The PDK used here is IHP SG13G2 with a modified .lib file: the timing, capacitance and power values were changed, while the .lef, .gds and wire RC files are unchanged. All results below are for the modified .lib, and differ from what the original PDK gives.

===== config.mk =====
export PLATFORM = ihp-sg13g2
export DESIGN_NAME = data_route
export DESIGN_NICKNAME = d
export VERILOG_FILES = /design/src/rtl/data_route.sv
export SDC_FILE = /design/constraint.sdc
export NUM_CORES = 1
export LEC_CHECK = 0
export ABC_AREA = 1
export BUFFER_PORTS_ARGS = -buffer_cell sg13g2_buf_2
export CAP_MARGIN = 20
export CORE_MARGIN = 22
export CORE_UTILIZATION = 60
export DETAILED_ROUTE_END_ITERATION = 8
export LIB_FILES = /design/modified/sg13g2_stdcell_typ_1p20V_25C.lib
export PLACE_DENSITY = 0.95
export SYNTH_ARGS = -nofsm -noshare
export SYNTH_HDL_FRONTEND = slang
export SYNTH_SLANG_ARGS = --single-unit

===== constraint.sdc =====
create_clock -name clk -period 1.75 [get_ports clk]
set_input_delay 0.175 -clock clk [delete_from_list [all_inputs] [get_ports clk]]
set_output_delay 0.175 -clock clk [all_outputs]
set_load 0.1 [all_outputs]

===== src/rtl/data_route.sv =====
// data_route: one-to-two stream router with an independent FIFO per output.
// Each accepted input beat is steered to output A (select=1) or B (select=0).
// Optional feature macro: DATA_ROUTE_CNT_EN adds per-output accepted-beat counters.
module data_route #(
  parameter int unsigned DATA_W = 8,
  parameter int unsigned DEPTH  = 2
) (
  input  logic              clk,
  input  logic              rst,
  input  logic [DATA_W-1:0] data_in,
  input  logic              valid_in,
  output logic              ready_in,
  input  logic              select,
  output logic [DATA_W-1:0] data_a,
  output logic              valid_a,
  input  logic              ready_a,
  output logic [DATA_W-1:0] data_b,
  output logic              valid_b,
  input  logic              ready_b
`ifdef DATA_ROUTE_CNT_EN
  ,
  input  logic              cnt_clr,
  output logic [15:0]       cnt_a,
  output logic [15:0]       cnt_b
`endif
);

  localparam int unsigned PTR_W = (DEPTH > 1) ? $clog2(DEPTH) : 1;
  localparam int unsigned OCC_W = PTR_W + 1;
  localparam int unsigned NQ    = 2;  // index 0 = output A, index 1 = output B

  logic [DATA_W-1:0] mem_q    [NQ][DEPTH];
  logic [PTR_W-1:0]  wr_ptr_q [NQ];
  logic [PTR_W-1:0]  rd_ptr_q [NQ];
  logic [OCC_W-1:0]  occ_q    [NQ];

  logic [NQ-1:0] full;
  logic [NQ-1:0] push;
  logic [NQ-1:0] pop;

  // Handshake decode: ready_in looks only at select and registered occupancy
  always_comb begin
    full     = '0;
    push     = '0;
    pop      = '0;
    ready_in = 1'b0;
    full[0]  = (occ_q[0] == OCC_W'(DEPTH));
    full[1]  = (occ_q[1] == OCC_W'(DEPTH));
    ready_in = select ? !full[0] : !full[1];
    push[0]  = valid_in && ready_in && select;
    push[1]  = valid_in && ready_in && !select;
    pop[0]   = (occ_q[0] != '0) && ready_a;
    pop[1]   = (occ_q[1] != '0) && ready_b;
  end

  // FIFO storage, pointers and occupancy for both outputs
  always_ff @(posedge clk) begin
    if (rst) begin
      for (int q = 0; q < int'(NQ); q++) begin
        for (int i = 0; i < int'(DEPTH); i++) begin
          mem_q[q][i] <= '0;
        end
        wr_ptr_q[q] <= '0;
        rd_ptr_q[q] <= '0;
        occ_q[q]    <= '0;
      end
    end else begin
      for (int q = 0; q < int'(NQ); q++) begin
        if (push[q]) begin
          mem_q[q][wr_ptr_q[q]] <= data_in;
          wr_ptr_q[q]           <= PTR_W'(wr_ptr_q[q] + 1'b1);
        end
        if (pop[q]) begin
          rd_ptr_q[q] <= PTR_W'(rd_ptr_q[q] + 1'b1);
        end
        case ({push[q], pop[q]})
          2'b10:   occ_q[q] <= OCC_W'(occ_q[q] + 1'b1);
          2'b01:   occ_q[q] <= OCC_W'(occ_q[q] - 1'b1);
          default: occ_q[q] <= occ_q[q];
        endcase
      end
    end
  end

  assign data_a  = mem_q[0][rd_ptr_q[0]];
  assign valid_a = (occ_q[0] != '0);
  assign data_b  = mem_q[1][rd_ptr_q[1]];
  assign valid_b = (occ_q[1] != '0);

`ifdef DATA_ROUTE_CNT_EN
  localparam int unsigned CNT_W = 16;

  // Saturating accepted-beat counters; clear wins over a same-cycle increment
  always_ff @(posedge clk) begin
    if (rst || cnt_clr) begin
      cnt_a <= '0;
      cnt_b <= '0;
    end else begin
      if (push[0] && (cnt_a != '1)) cnt_a <= CNT_W'(cnt_a + 1'b1);
      if (push[1] && (cnt_b != '1)) cnt_b <= CNT_W'(cnt_b + 1'b1);
    end
  end
`endif

endmodule

===== ihp-sg13g2_excerpts/config.mk =====
# Excerpt of ihp-sg13g2/config.mk
# The design's config.mk overrides what is set with ?=.
export DONT_USE_CELLS += \
sg13g2_lgcp_1 \
sg13g2_sighold \
sg13g2_slgcp_1 \
sg13g2_dfrbp_2
export CORE_MARGIN ?= 17.5
export PLACE_DENSITY ?= 0.65
export MIN_ROUTING_LAYER    ?= Metal2
export MAX_ROUTING_LAYER    ?= Metal5

===== ihp-sg13g2_excerpts/tech.lef =====
# Excerpt of ihp-sg13g2/lef/sg13g2_tech.lef
LAYER Metal2
  TYPE ROUTING ;
  DIRECTION VERTICAL ;
  PITCH 0.48 ;
  WIDTH 0.20 ;
END Metal2
LAYER Metal3
  TYPE ROUTING ;
  DIRECTION HORIZONTAL ;
  PITCH 0.42 ;
  WIDTH 0.20 ;
END Metal3
LAYER Metal4
  TYPE ROUTING ;
  DIRECTION VERTICAL ;
  PITCH 0.48 ;
  WIDTH 0.20 ;
END Metal4
LAYER Metal5
  TYPE ROUTING ;
  DIRECTION HORIZONTAL ;
  PITCH 0.42 ;
  WIDTH 0.20 ;
END Metal5
# Excerpt of ihp-sg13g2/lef/sg13g2_stdcell.lef
SITE CoreSite
  CLASS CORE ;
  SIZE 0.48 BY 3.78 ;
END CoreSite

===== ihp-sg13g2_excerpts/setRC.tcl =====
# Excerpt of ihp-sg13g2/setRC.tcl
# Resistance in kohm and capacitance in pF, per um of wire. Final timing uses extracted values instead.
set_layer_rc -layer Metal2 -resistance 2.53519E-03 -capacitance 1.69121E-04
set_layer_rc -layer Metal3 -resistance 1.54329E-03 -capacitance 1.82832E-04
set_layer_rc -layer Metal4 -resistance 6.31424E-04 -capacitance 1.66454E-04
set_layer_rc -layer Metal5 -resistance 6.84051E-04 -capacitance 8.57431E-05
set_wire_rc -signal -resistance 2.07259E-03 -capacitance 1.73072E-04
set_wire_rc -clock -resistance 2.48603E-03 -capacitance 1.44812E-04

===== ihp-sg13g2_excerpts/modified/cells.lib =====
/* Modified .lib (not the original IHP SG13G2 values) */
/* Excerpt of the modified library that the flow read. Cells: for some kinds of gate, the type with
   the most instances after synthesis (run 1). Some cells of the worst setup path after synthesis
   (run 1) are included. Some of that path's arcs have their delay table, with only the index points
   near the path's slews and loads. Where several tables fit an arc's edges, the slowest sets its
   delay; tables that set no delay on this path are left out. Further tables are examples, with
   their first few index points only. Other cells, attributes and tables are omitted. */
/* /design/modified/sg13g2_stdcell_typ_1p20V_25C.lib (modified) */
library (sg13g2_stdcell_typ_1p20V_25C) {
  delay_model : table_lookup;
  capacitive_load_unit (1,pf);
  leakage_power_unit : "1pW";
  time_unit : "1ns";
  voltage_unit : "1V";
  nom_voltage : 1.2;
  power_lut_template (POWER_7x7ds1) {
    variable_1 : input_transition_time;
    variable_2 : total_output_net_capacitance;
  }
  lu_table_template (TIMING_DELAY_7x7ds1) {
    variable_1 : input_net_transition;
    variable_2 : total_output_net_capacitance;
  }
  power_lut_template (passive_POWER_7x1ds1) {
    variable_1 : input_transition_time;
  }
  cell (sg13g2_a21oi_1) {
    area : 9.072;
    cell_leakage_power : 171.716;
    pin (Y) {
      direction : "output";
      function : "!((A1*A2)+B1)";
      timing () {
        related_pin : "A1";
        timing_sense : negative_unate;
        timing_type : combinational;
        cell_rise (TIMING_DELAY_7x7ds1) {
          index_1 ("0.0186, 0.0966, 0.174");
          index_2 ("0.001, 0.0234");
          values ( \
            "0.0318989, 0.121518", \
            "0.0494005, 0.14359", \
            "0.0589809, 0.162147" \
          );
        }
      }
    }
    pin (A1) {
      direction : "input";
      capacitance : 0.002381;
      rise_capacitance : 0.00235888;
      fall_capacitance : 0.00240312;
    }
    pin (A2) {
      direction : "input";
      capacitance : 0.0024091;
      rise_capacitance : 0.0024457;
      fall_capacitance : 0.0023725;
    }
    pin (B1) {
      direction : "input";
      capacitance : 0.00227385;
      rise_capacitance : 0.00232955;
      fall_capacitance : 0.00221815;
    }
  }
  cell (sg13g2_buf_2) {
    area : 9.072;
    cell_leakage_power : 301.365;
    pin (X) {
      direction : "output";
      function : "A";
      timing () {
        related_pin : "A";
        timing_sense : positive_unate;
        timing_type : combinational;
        cell_fall (TIMING_DELAY_7x7ds1) {
          index_1 ("0.0186, 0.0966, 0.174");
          index_2 ("0.001, 0.0468, 0.078");
          values ( \
            "0.0641001, 0.128696, 0.165591", \
            "0.102195, 0.168156, 0.205141", \
            "0.127241, 0.195202, 0.232347" \
          );
        }
      }
    }
    pin (A) {
      direction : "input";
      capacitance : 0.00172871;
      rise_capacitance : 0.00175758;
      fall_capacitance : 0.00169984;
    }
  }
  cell (sg13g2_dfrbpq_1) {
    area : 48.9888;
    cell_leakage_power : 714.722;
    pin (Q) {
      direction : "output";
      function : "IQ";
      timing () {
        related_pin : "CLK";
        timing_sense : non_unate;
        timing_type : rising_edge;
        cell_fall (TIMING_DELAY_7x7ds1) {
          index_1 ("0.0186, 0.0966, 0.174");
          index_2 ("0.001, 0.0234");
          values ( \
            "0.117257, 0.15893", \
            "0.145839, 0.187608", \
            "0.165055, 0.206801" \
          );
        }
      }
    }
    pin (CLK) {
      direction : "input";
      capacitance : 0.00199417;
      rise_capacitance : 0.00213793;
      fall_capacitance : 0.00182645;
      internal_power () {
        rise_power (passive_POWER_7x1ds1) {
          index_1 ("0.0186, 0.0966");
          values ( \
            "0.0143608, 0.0138587" \
          );
        }
      }
    }
    pin (D) {
      direction : "input";
      capacitance : 0.00102213;
      rise_capacitance : 0.00101486;
      fall_capacitance : 0.0010294;
    }
    pin (RESET_B) {
      direction : "input";
      capacitance : 0.0036624;
      rise_capacitance : 0.00366954;
      fall_capacitance : 0.00365643;
    }
    ff (IQ,IQN) {
      clear : "RESET_B'";
      clocked_on : "CLK";
      next_state : "D";
    }
  }
  cell (sg13g2_inv_1) {
    area : 5.4432;
    cell_leakage_power : 73.0837;
    pin (Y) {
      direction : "output";
      function : "!(A)";
      timing () {
        related_pin : "A";
        timing_sense : negative_unate;
        timing_type : combinational;
        cell_rise (TIMING_DELAY_7x7ds1) {
          index_1 ("0.0186, 0.0966, 0.174");
          index_2 ("0.001, 0.0234, 0.039");
          values ( \
            "0.0150122, 0.0619747, 0.09354", \
            "0.0290784, 0.0929867, 0.12581", \
            "0.0361053, 0.117552, 0.154203" \
          );
        }
      }
    }
    pin (A) {
      direction : "input";
      capacitance : 0.00209324;
      rise_capacitance : 0.00213102;
      fall_capacitance : 0.00205547;
    }
  }
  cell (sg13g2_mux2_1) {
    area : 18.144;
    cell_leakage_power : 342.411;
    pin (X) {
      direction : "output";
      function : "(!S*A0)+(S*A1)";
      timing () {
        related_pin : "S";
        timing_sense : negative_unate;
        timing_type : combinational;
        when : "(A0 * !A1)";
        cell_rise (TIMING_DELAY_7x7ds1) {
          index_1 ("0.0186, 0.0966");
          index_2 ("0.039, 0.0648, 0.108");
          values ( \
            "0.297033, 0.390211, 0.546003", \
            "0.340478, 0.433778, 0.589447" \
          );
        }
      }
      internal_power () {
        related_pin : "S";
        rise_power (POWER_7x7ds1) {
          index_1 ("0.0186, 0.0966");
          index_2 ("0.001, 0.0234, 0.039");
          values ( \
            "0.00762449, 0.00794419, 0.00796729", \
            "0.00754776, 0.00785125, 0.00790031" \
          );
        }
      }
    }
    pin (A0) {
      direction : "input";
      capacitance : 0.00272494;
      rise_capacitance : 0.00276655;
      fall_capacitance : 0.00268332;
    }
    pin (A1) {
      direction : "input";
      capacitance : 0.00282692;
      rise_capacitance : 0.00286836;
      fall_capacitance : 0.00278547;
    }
    pin (S) {
      direction : "input";
      capacitance : 0.0049493;
      rise_capacitance : 0.00499466;
      fall_capacitance : 0.00490395;
    }
  }
  cell (sg13g2_nand2_1) {
    area : 7.2576;
    cell_leakage_power : 86.1203;
    pin (Y) {
      direction : "output";
      function : "!(A*B)";
      timing () {
        related_pin : "A";
        timing_sense : negative_unate;
        timing_type : combinational;
        cell_rise (TIMING_DELAY_7x7ds1) {
          index_1 ("0.0186, 0.0966, 0.174");
          index_2 ("0.001, 0.0234");
          values ( \
            "0.0156754, 0.0599336", \
            "0.0301569, 0.089364", \
            "0.0373837, 0.112683" \
          );
        }
      }
      internal_power () {
        related_pin : "B";
        rise_power (POWER_7x7ds1) {
          index_1 ("0.0186, 0.0966, 0.174");
          index_2 ("0.001, 0.0234, 0.039");
          values ( \
            "0.00201406, 0.00216639, 0.00214091", \
            "0.00185655, 0.00202584, 0.0020312", \
            "0.00197667, 0.00196217, 0.00200048" \
          );
        }
      }
    }
    pin (A) {
      direction : "input";
      capacitance : 0.00230874;
      rise_capacitance : 0.00234211;
      fall_capacitance : 0.00227538;
    }
    pin (B) {
      direction : "input";
      capacitance : 0.0023825;
      rise_capacitance : 0.00247682;
      fall_capacitance : 0.00228816;
    }
  }
  cell (sg13g2_nor2_1) {
    area : 7.2576;
    cell_leakage_power : 78.7773;
    pin (Y) {
      direction : "output";
      function : "!(A+B)";
      timing () {
        related_pin : "A";
        timing_sense : negative_unate;
        timing_type : combinational;
        cell_rise (TIMING_DELAY_7x7ds1) {
          index_1 ("0.0186, 0.0966, 0.174");
          index_2 ("0.001, 0.0234");
          values ( \
            "0.0322999, 0.133146", \
            "0.0505202, 0.157111", \
            "0.0604204, 0.178021" \
          );
        }
      }
    }
    pin (A) {
      direction : "input";
      capacitance : 0.0022501;
      rise_capacitance : 0.00222901;
      fall_capacitance : 0.00227119;
    }
    pin (B) {
      direction : "input";
      capacitance : 0.0021601;
      rise_capacitance : 0.00221465;
      fall_capacitance : 0.00210555;
    }
  }
  cell (sg13g2_tiehi) {
    area : 7.2576;
    cell_leakage_power : 49.3562;
    pin (L_HI) {
      direction : "output";
      function : "1";
    }
  }
}

The following results are with the modified .lib, not the original.
[Use of the excerpt's cells after synthesis (run 1)]
Cells by type
  nand2_1: count 101, area of all instances 733.0 um^2
  dfrbpq_1: count 40, area of all instances 1959.6 um^2
  mux2_1: count 16, area of all instances 290.3 um^2
  inv_1: count 11, area of all instances 59.9 um^2
  nor2_1: count 5, area of all instances 36.3 um^2
  buf_2: count 4, area of all instances 36.3 um^2
  a21oi_1: count 2, area of all instances 18.1 um^2
  tiehi: count 1, area of all instances 7.3 um^2
  other types (12): count 53, area of all instances 542.5 um^2
  total: count 233, area of all instances 3683.2 um^2

[Cell delays on the worst setup path before layout (run 1)]
OpenSTA, ideal clock, no wires.
Start of the path
  path kind: reg2out
  clock arrival at the launching flip-flop: 0.0000 ns
Arcs
  dfrbpq_1: pins CLK->Q, transitions rise->fall, input slew 0.0000 ns, fanout 1, load 0.0017 pF, cell delay 0.1117 ns
  buf_2: pins A->X, transitions fall->fall, input slew 0.0126 ns, fanout 10, load 0.0439 pF, cell delay 0.1216 ns
  mux2_1: pins S->X, transitions fall->rise, input slew 0.0816 ns, fanout 1, load 0.1000 pF, cell delay 0.5522 ns
End of the path
  arrival: 0.7856 ns
  required time: 1.5750 ns
  path slack: 0.7894 ns

The following results are with the modified .lib, not the original.
==> results of run 1 <==
flip-flops by register name (all words and copies together) (netlist names):
register  flops
occ_q         4
rd_ptr_q      2
mem_q        32
wr_ptr_q      2
worst max-delay path, delay by kind of cell (launching register included):
| kind | cells | cell delay, ns |
|---|---|---|
| flops | 1 | 0.18 |
| buf+inv | 2 | 0.41 |
| mux | 1 | 0.26 |
power breakdown:
part / total (mW) / switching (mW) / internal (mW)
logic: 0.620 / 0.415 / 0.205
clock network: 0.388 / 0.155 / 0.232
registers: 1.83 / 0.0498 / 1.78
worst paths after layout:
path                                startpoint                         to  slack [ns]  cells after the start
hold / removal                      data_in[6]  mem_q[0][6]$_SDFFCE_PN0P_        0.11                      3
setup / recovery  rd_ptr_q[0][1]$_SDFFCE_PN0P_                  data_b[6]        0.49                      3
setup reg to reg     occ_q[0][0]$_SDFFCE_PN0P_  mem_q[0][3]$_SDFFCE_PN0P_        0.89                      8
hold reg to reg      mem_q[0][7]$_SDFFCE_PN0P_  mem_q[0][7]$_SDFFCE_PN0P_        0.21                      2
metal layers:
metal / vias up / track usage [%]
Metal5: - / 0
Metal4: 0 / 0
Metal3: 39 / 9.00
Metal2: 720 / 18.4
Metal1: 915 / -
cell type report:
type	count	share of cell area (%)
Clock buffer	9	2.96
Tie cell	40	6.58
Timing Repair Buffer	43	8.40
Multi-Input combinational cell	174	36.0
Sequential cell	40	44.4
Inverter	12	1.60
stage by stage:
stage / setup slack [ns] / utilization (%)
after global routing: 0.431 / 74.5
after floorplan: 0.789 / -
after global placement: 0.744 / 72.3
after CTS: 0.482 / 74.5
after detailed placement: 0.737 / 72.3
final: 0.493 / 74.5
placed cells by master, fill, tap and decap left out:
cell / count
a21oi_1: 2
a21oi_2: 1
buf_1: 11
buf_2: 32
buf_4: 9
dfrbpq_1: 40
inv_1: 11
inv_4: 1
mux2_1: 16
nand2_1: 101
nand2_2: 10
nand2b_1: 4
nand3_1: 19
nand4_1: 8
nor2_1: 5
nor2_2: 2
nor2b_1: 2
nor3_1: 2
nor3_2: 2
tiehi: 40
logic make-up after synthesis:
logic type             after synthesis
muxes                               16
other                                1
and+or+nand+nor                    155
buffers and inverters               18
DFF                                 40
AOI/OAI and AO/OA                    3
==> impl_metrics.toml, run 1 <==
[setup_path]
end_kind = "output pin"
cp_data_arrival_time_ns = 1.08
critPathMaxFanout = 6
cpPeakStageDelay_ns = 0.26
crit_required_ns = 1.57
start_kind = "flop"
cp_slowest_cell = "mux2_1"
crit_chain = "buf_1 -> mux2_1 -> buf_2"
crit_type = "flop to output pin"

[routing]
route.detailed.drc = 0
wl_per_cell_um = 20.2
vias = 1674
viasPerCell = 5.26
highest_layer = "Metal4"
wl_metal4_um = 178
drt_iter0_markers = 77
wl_metal3_um = 2470
wl_metal2_um = 3790
antenna_left = 0
wl_um = 6440
dr.pass1.iters = 4

[synthesis]
yosysMostFrequentCell = "nand2_1"
synth_top_area_share_pct = 53.2
synth_commonest_cells = "nand2_1, dfrbpq_1, nand3_1"
synth_compound_area_share_pct = 0.887
ys_seq_area_share_pct = 53.2
syn_area_per_cell_um2 = 15.8
ys_seq_elements = 40
yosysTopAreaCell = "dfrbpq_1"
synthXorXnorAreaFrac_pct = 0
synthFlopType = "dfrbpq_1"
syn_area_um2 = 3680
post_synth_and_or_nand_nor_area_fraction_pct = 34.3
ys_types = 20
synthMuxAreaShare_pct = 7.88
synth_comb_area_leader = "simple AND/OR/NAND/NOR gates"
synth_cells = 233
synth.area.top_cells = "dfrbpq_1, nand2_1, mux2_1, nand3_1, nand2_2"
ys.warnings.count = 1

[cells_and_area]
multiInputGateArea_um2 = 1590
instances_no_fill = 318
layout.nets = 334
regArea_um2 = 1960
drive_gt1_share_pct = 17.9
nFillCells = 272
antenna_cells = 0
syn_to_final_growth_pct = 19.7
finalInstanceArea_um2 = 4410

[clock_tree]
postCtsResizedCells = 0
path_clk_slew_ns = 0.04
insertion_delay_ns = 0.22
cts_tree = "done"
cts_root_buf = "buf_4"
postCtsHoldBufs = 0
htreeDepth = 3
numCtsBuffers = 9
cts_sinks = 40
cts_setup_buffers = 0
ctsLongestPathBuffers = 2

[timing]
period_share_pct = 71.8
fin_hold_ws_ns = 0.106
setup_viol = 0
worstMarginPinSlew_ns = 0.235
hold_viol_final = 0
maxSlewViolCount = 0
clock.fmax_mhz = 796
fin_crit_ns = 1.26
tns_ns = 0
drv_fanout = 0
rsz0062_at_grt = "false"
max_slew_margin_pct = 90.6
clock_skew_ns = 0.00320

[floorplan]
core_um2 = 5910
fp.dieW_um = 122
dieArea_um2 = 15000
n_tap_cell = 0
initial_utilization_pct = 62.3
io_pins = 33
die_h_um = 122
rows = 20

[place]
io_buffers = 32
placed_cell_area_um2 = 4280
finalWeightedCongestion = 0.477
hpwl_um = 4980
place_inst = 309

[global_route]
grt_pass1_wl_um = 10100
antenna_found_initial = 0
grtUsageTotal_pct = 6.55
grt_pass1_vias = 1646
grt_max_degree = 9
gr-total-overflow = 0

[power_and_ir_drop]
p_total_mw = 2.84
p_leak_nw = 124
peakVddDrop_uv = 6600
p_per_area_nw_per_um2 = 644

[run]
cap_violations = 0

[run_status]
status = "complete, no violations"

[hold_path]
hp-class = "input pin to flop"
Note: power is estimated with default switching activity, not from simulation.
==> run 2, diff against run 1 <==
Settings changed: CORE_UTILIZATION 60 to 56, PLACE_DENSITY 0.95 to 0.9.
Clock period 1.75 ns to 1.2 ns, I/O delays scaled along.
The following results are with the modified .lib, not the original.
==> impl_metrics.toml, run 2 (synthesis gave the netlist of run 1 again) <==
[run_status]
status = "complete, no violations"

[routing]
vias = 1662
wl_per_cell_um = 20.2
route.detailed.drc = 0
wl_metal4_um = 216
wl_um = 6400
antenna_left = 0
wl_metal3_um = 2560
wl_metal2_um = 3630
dr.pass1.iters = 4
drt_iter0_markers = 109
viasPerCell = 5.24

[floorplan]
initial_utilization_pct = 57.5
io_pins = 33
core_um2 = 6400
die_h_um = 125
rows = 21
dieArea_um2 = 15700
fp.dieW_um = 125
n_tap_cell = 0

[power_and_ir_drop]
p_leak_nw = 149
p_total_mw = 4.15
peakVddDrop_uv = 17000
p_per_area_nw_per_um2 = 939

[timing]
maxSlewViolCount = 0
fin_crit_ns = 1.11
clock.fmax_mhz = 900
worstMarginPinSlew_ns = 0.230
hold_viol_final = 0
tns_ns = 0
period_share_pct = 92.6
drv_fanout = 0
rsz0062_at_grt = "false"
setup_viol = 0
clock_skew_ns = 0.00270
max_slew_margin_pct = 90.8

[clock_tree]
cts_tree = "done"
postCtsHoldBufs = 0
ctsLongestPathBuffers = 2
numCtsBuffers = 9
insertion_delay_ns = 0.21
cts_sinks = 40
cts_root_buf = "buf_4"
postCtsResizedCells = 0
path_clk_slew_ns = 0.04
htreeDepth = 3
cts_setup_buffers = 0

[global_route]
grt_pass1_vias = 1692
grtUsageTotal_pct = 5.93
antenna_found_initial = 0
gr-total-overflow = 0
grt_max_degree = 9
grt_pass1_wl_um = 10200

[setup_path]
end_kind = "output pin"
critPathMaxFanout = 6
start_kind = "flop"
crit_required_ns = 1.08
cp_data_arrival_time_ns = 0.99
crit_type = "flop to output pin"

[place]
io_buffers = 32
finalWeightedCongestion = 0.499
hpwl_um = 5090
placed_cell_area_um2 = 4270

[run]
cap_violations = 0

[cells_and_area]
layout_commonest_cell = "nand2_1"
largest_reg_flops = 32
regMostFlops = "mem_q"
finalInstanceArea_um2 = 4420
drive_gt1_share_pct = 18.6
syn_to_final_growth_pct = 20.0
mostFrequentLayoutCells = "nand2_1, dfrbpq_1, tiehi"
reg_top3 = "mem_q x32, occ_q x4"
antenna_cells = 0
layout.nets = 333
final_util_pct = 69.1

[hold_path]
hp-class = "input pin to flop"
[run 2: cell count changes in the layout (fill, tap and decap cells not counted), sizes merged]
cell  previous run  this run
buf             52        51
[run 2: power by group]
| group | internal (mW) | total, mW | switching, mW |
|---|---|---|---|
| sequential | 2.60 | 2.68 | 0.0793 |
| clock | 0.339 | 0.562 | 0.223 |
| combinational | 0.309 | 0.909 | 0.600 |
[run 2: routing by layer]
layer / up-vias / part of all wire [%] / track usage (%)
Metal4: 0 / 3.4 / 0
Metal5: - / 0 / 0
Metal1: 913 / - / -
Metal3: 36 / 40 / 8.53
Metal2: 713 / 57 / 16.2
[run 2: layout make-up]
cell class	count	area, um^2
clock buffer	9	131
fill	315	1980
inverter	12	70.8
multi-input combinational	174	1590
sequential	40	1960
tie	40	290
timing repair buffer	42	383
[run 2: worst paths after layout]
path / start / to / slack [ns] / cells after the start
max: rd_ptr_q[0][0]$_SDFFCE_PN0P_ / data_a[3] / 0.09 / 3
min: data_in[5] / mem_q[1][13]$_SDFFCE_PN0P_ / 0.06 / 3
max reg2reg: occ_q[0][0]$_SDFFCE_PN0P_ / mem_q[0][5]$_SDFFCE_PN0P_ / 0.40 / 7
min reg2reg: mem_q[0][10]$_SDFFCE_PN0P_ / mem_q[0][10]$_SDFFCE_PN0P_ / 0.20 / 2
[run 2: worst max-delay path: stages, from the launching register on]
cell and delay, ns:
dfrbpq_1 0.20, buf_2 0.15, mux2_1 0.22, buf_2 0.21
[run 2: metrics by stage]
stage               cells  worst slack, ns  hold WS (ns)
finish                317           0.0888        0.0615
global route          317          0.00800        0.0430
CTS                   317           0.0238        0.0492
detailed placement    308            0.264         0.195
global placement      308            0.276         0.193
floorplan             272            0.294         0.187
==> run 3, diff against run 2 <==
Settings changed: CORE_MARGIN 22 to not set.
The following results are with the modified .lib, not the original.
==> impl_metrics.toml, run 3 (synthesis gave the netlist of run 1 again) <==
[clock_tree]
insertion_delay_ns = 0.21
cts_root_buf = "buf_4"
path_clk_slew_ns = 0.04
postCtsHoldBufs = 0
cts_tree = "done"
htreeDepth = 3
ctsLongestPathBuffers = 2
cts_sinks = 40
cts_setup_buffers = 0
numCtsBuffers = 9
postCtsResizedCells = 0

[power_and_ir_drop]
p_leak_nw = 144
p_per_area_nw_per_um2 = 935
cell_internal_pwr_mw = 3.25
p_sw_uw = 902
p_total_mw = 4.15
peakVddDrop_uv = 4400
swShare_pct = 21.7
clkPwrFrac_pct = 13.5
p_seq_share_pct = 64.7
power_frac_comb_pct = 21.8

[timing]
clock_skew_ns = 0.00370
setup_viol = 0
hold_viol_final = 0
clock.fmax_mhz = 896
maxSlewViolCount = 0
drv_fanout = 0
rsz0062_at_grt = "false"
fin_crit_ns = 1.12
tns_ns = 0
final.setup.worst_slack_ns = 0.0839
worstMarginPinSlew_ns = 0.229
max_slew_margin_pct = 90.9
period_share_pct = 93.0

[routing]
viasPerCell = 5.29
wl_um = 6380
wl_per_cell_um = 20.1
dr.pass1.iters = 4
antenna_left = 0
vias = 1677
route.detailed.drc = 0
drt_iter0_markers = 86

[place]
io_buffers = 32
dp_slack_ns = 0.268
finalWeightedCongestion = 0.466
hpwl_um = 5050

[floorplan]
dieArea_um2 = 13500
initial_utilization_pct = 57.5
n_tap_cell = 0
die_h_um = 116
rows = 21
core_um2 = 6400
fp.dieW_um = 116
io_pins = 33

[global_route]
gr-total-overflow = 0
grt_pass1_wl_um = 10400
grt_max_degree = 9
grt_pass1_vias = 1681
grtUsageTotal_pct = 6.86
antenna_found_initial = 0

[cells_and_area]
regMostFlops = "mem_q"
syn_to_final_growth_pct = 20.5
reg_top3 = "mem_q x32, occ_q x4"
regArea_um2 = 1960
antenna_cells = 0
mostFrequentLayoutCells = "nand2_1, dfrbpq_1, tiehi"
layout_commonest_cell = "nand2_1"
drive_gt1_share_pct = 18.0
largest_reg_flops = 32
nFillCells = 344
multiInputGateArea_um2 = 1590
layout.nets = 333

[setup_path]
cp_data_arrival_time_ns = 1.00
crit_type = "flop to output pin"
critPathMaxFanout = 7
end_kind = "output pin"
reg2regPathDepth = 7
crit_required_ns = 1.08
start_kind = "flop"

[hold_path]
hold_path_depth = 3
hp-class = "input pin to flop"

[run]
cap_violations = 0

[run_status]
status = "complete, no violations"
## run 3: per-stage QoR
step           utilization (%)  area, um^2  hold slack [ns]  std cells
2_1_floorplan                -        3970            0.187        272
3_3_place_gp              66.7        4270            0.194        308
3_5_place_dp              66.7        4270            0.195        308
4_1_cts                   68.8        4400           0.0537        317
5_1_grt                   69.4        4440           0.0449        317
6_report                  69.4        4440           0.0579        317
## run 3: worst paths after layout
kind | to | slack, ns | startpoint
worst min-delay path | mem_q[0][11]$_SDFFCE_PN0P_ | 0.06 | data_in[3]
worst max-delay path | data_b[2] | 0.08 | rd_ptr_q[0][1]$_SDFFCE_PN0P_
worst max register to register | mem_q[0][5]$_SDFFCE_PN0P_ | 0.44 | occ_q[0][0]$_SDFFCE_PN0P_
worst min register to register | mem_q[1][10]$_SDFFCE_PN0P_ | 0.20 | mem_q[1][10]$_SDFFCE_PN0P_
## run 3: worst max-delay path: stages, from the launching register on
cell      delay (ns)
dfrbpq_1        0.20
buf_1           0.18
mux2_1          0.25
buf_4           0.15
## run 3: final cells by class
type                       count  share of cell area (%)
timing repair buffer          42                    9.03
sequential                    40                    44.1
clock buffer                   9                    2.94
multi-input combinational    174                    35.8
inverter                      12                    1.59
tie                           40                    6.54
## run 3: metal layers
layer / routed length [um] / vias to the layer above / track usage (%)
Metal1: - / 914 / -
Metal2: 3800 / 719 / 19.7
Metal3: 2380 / 42 / 9.15
Metal4: 176 / 2 / 0
Metal5: 30 / - / 0
## run 3: power by group through the flow
| stage | combinational (mW) | sequential, mW | clock [mW] |
|---|---|---|---|
| global route | 0.970 | 2.70 | 0.628 |
| CTS | 0.891 | 2.69 | 0.573 |
| finish | 0.903 | 2.69 | 0.562 |
| detailed placement | 0.888 | 2.71 | 0 |
| floorplan | 0.736 | 2.66 | 0 |
| global placement | 0.868 | 2.71 | 0 |
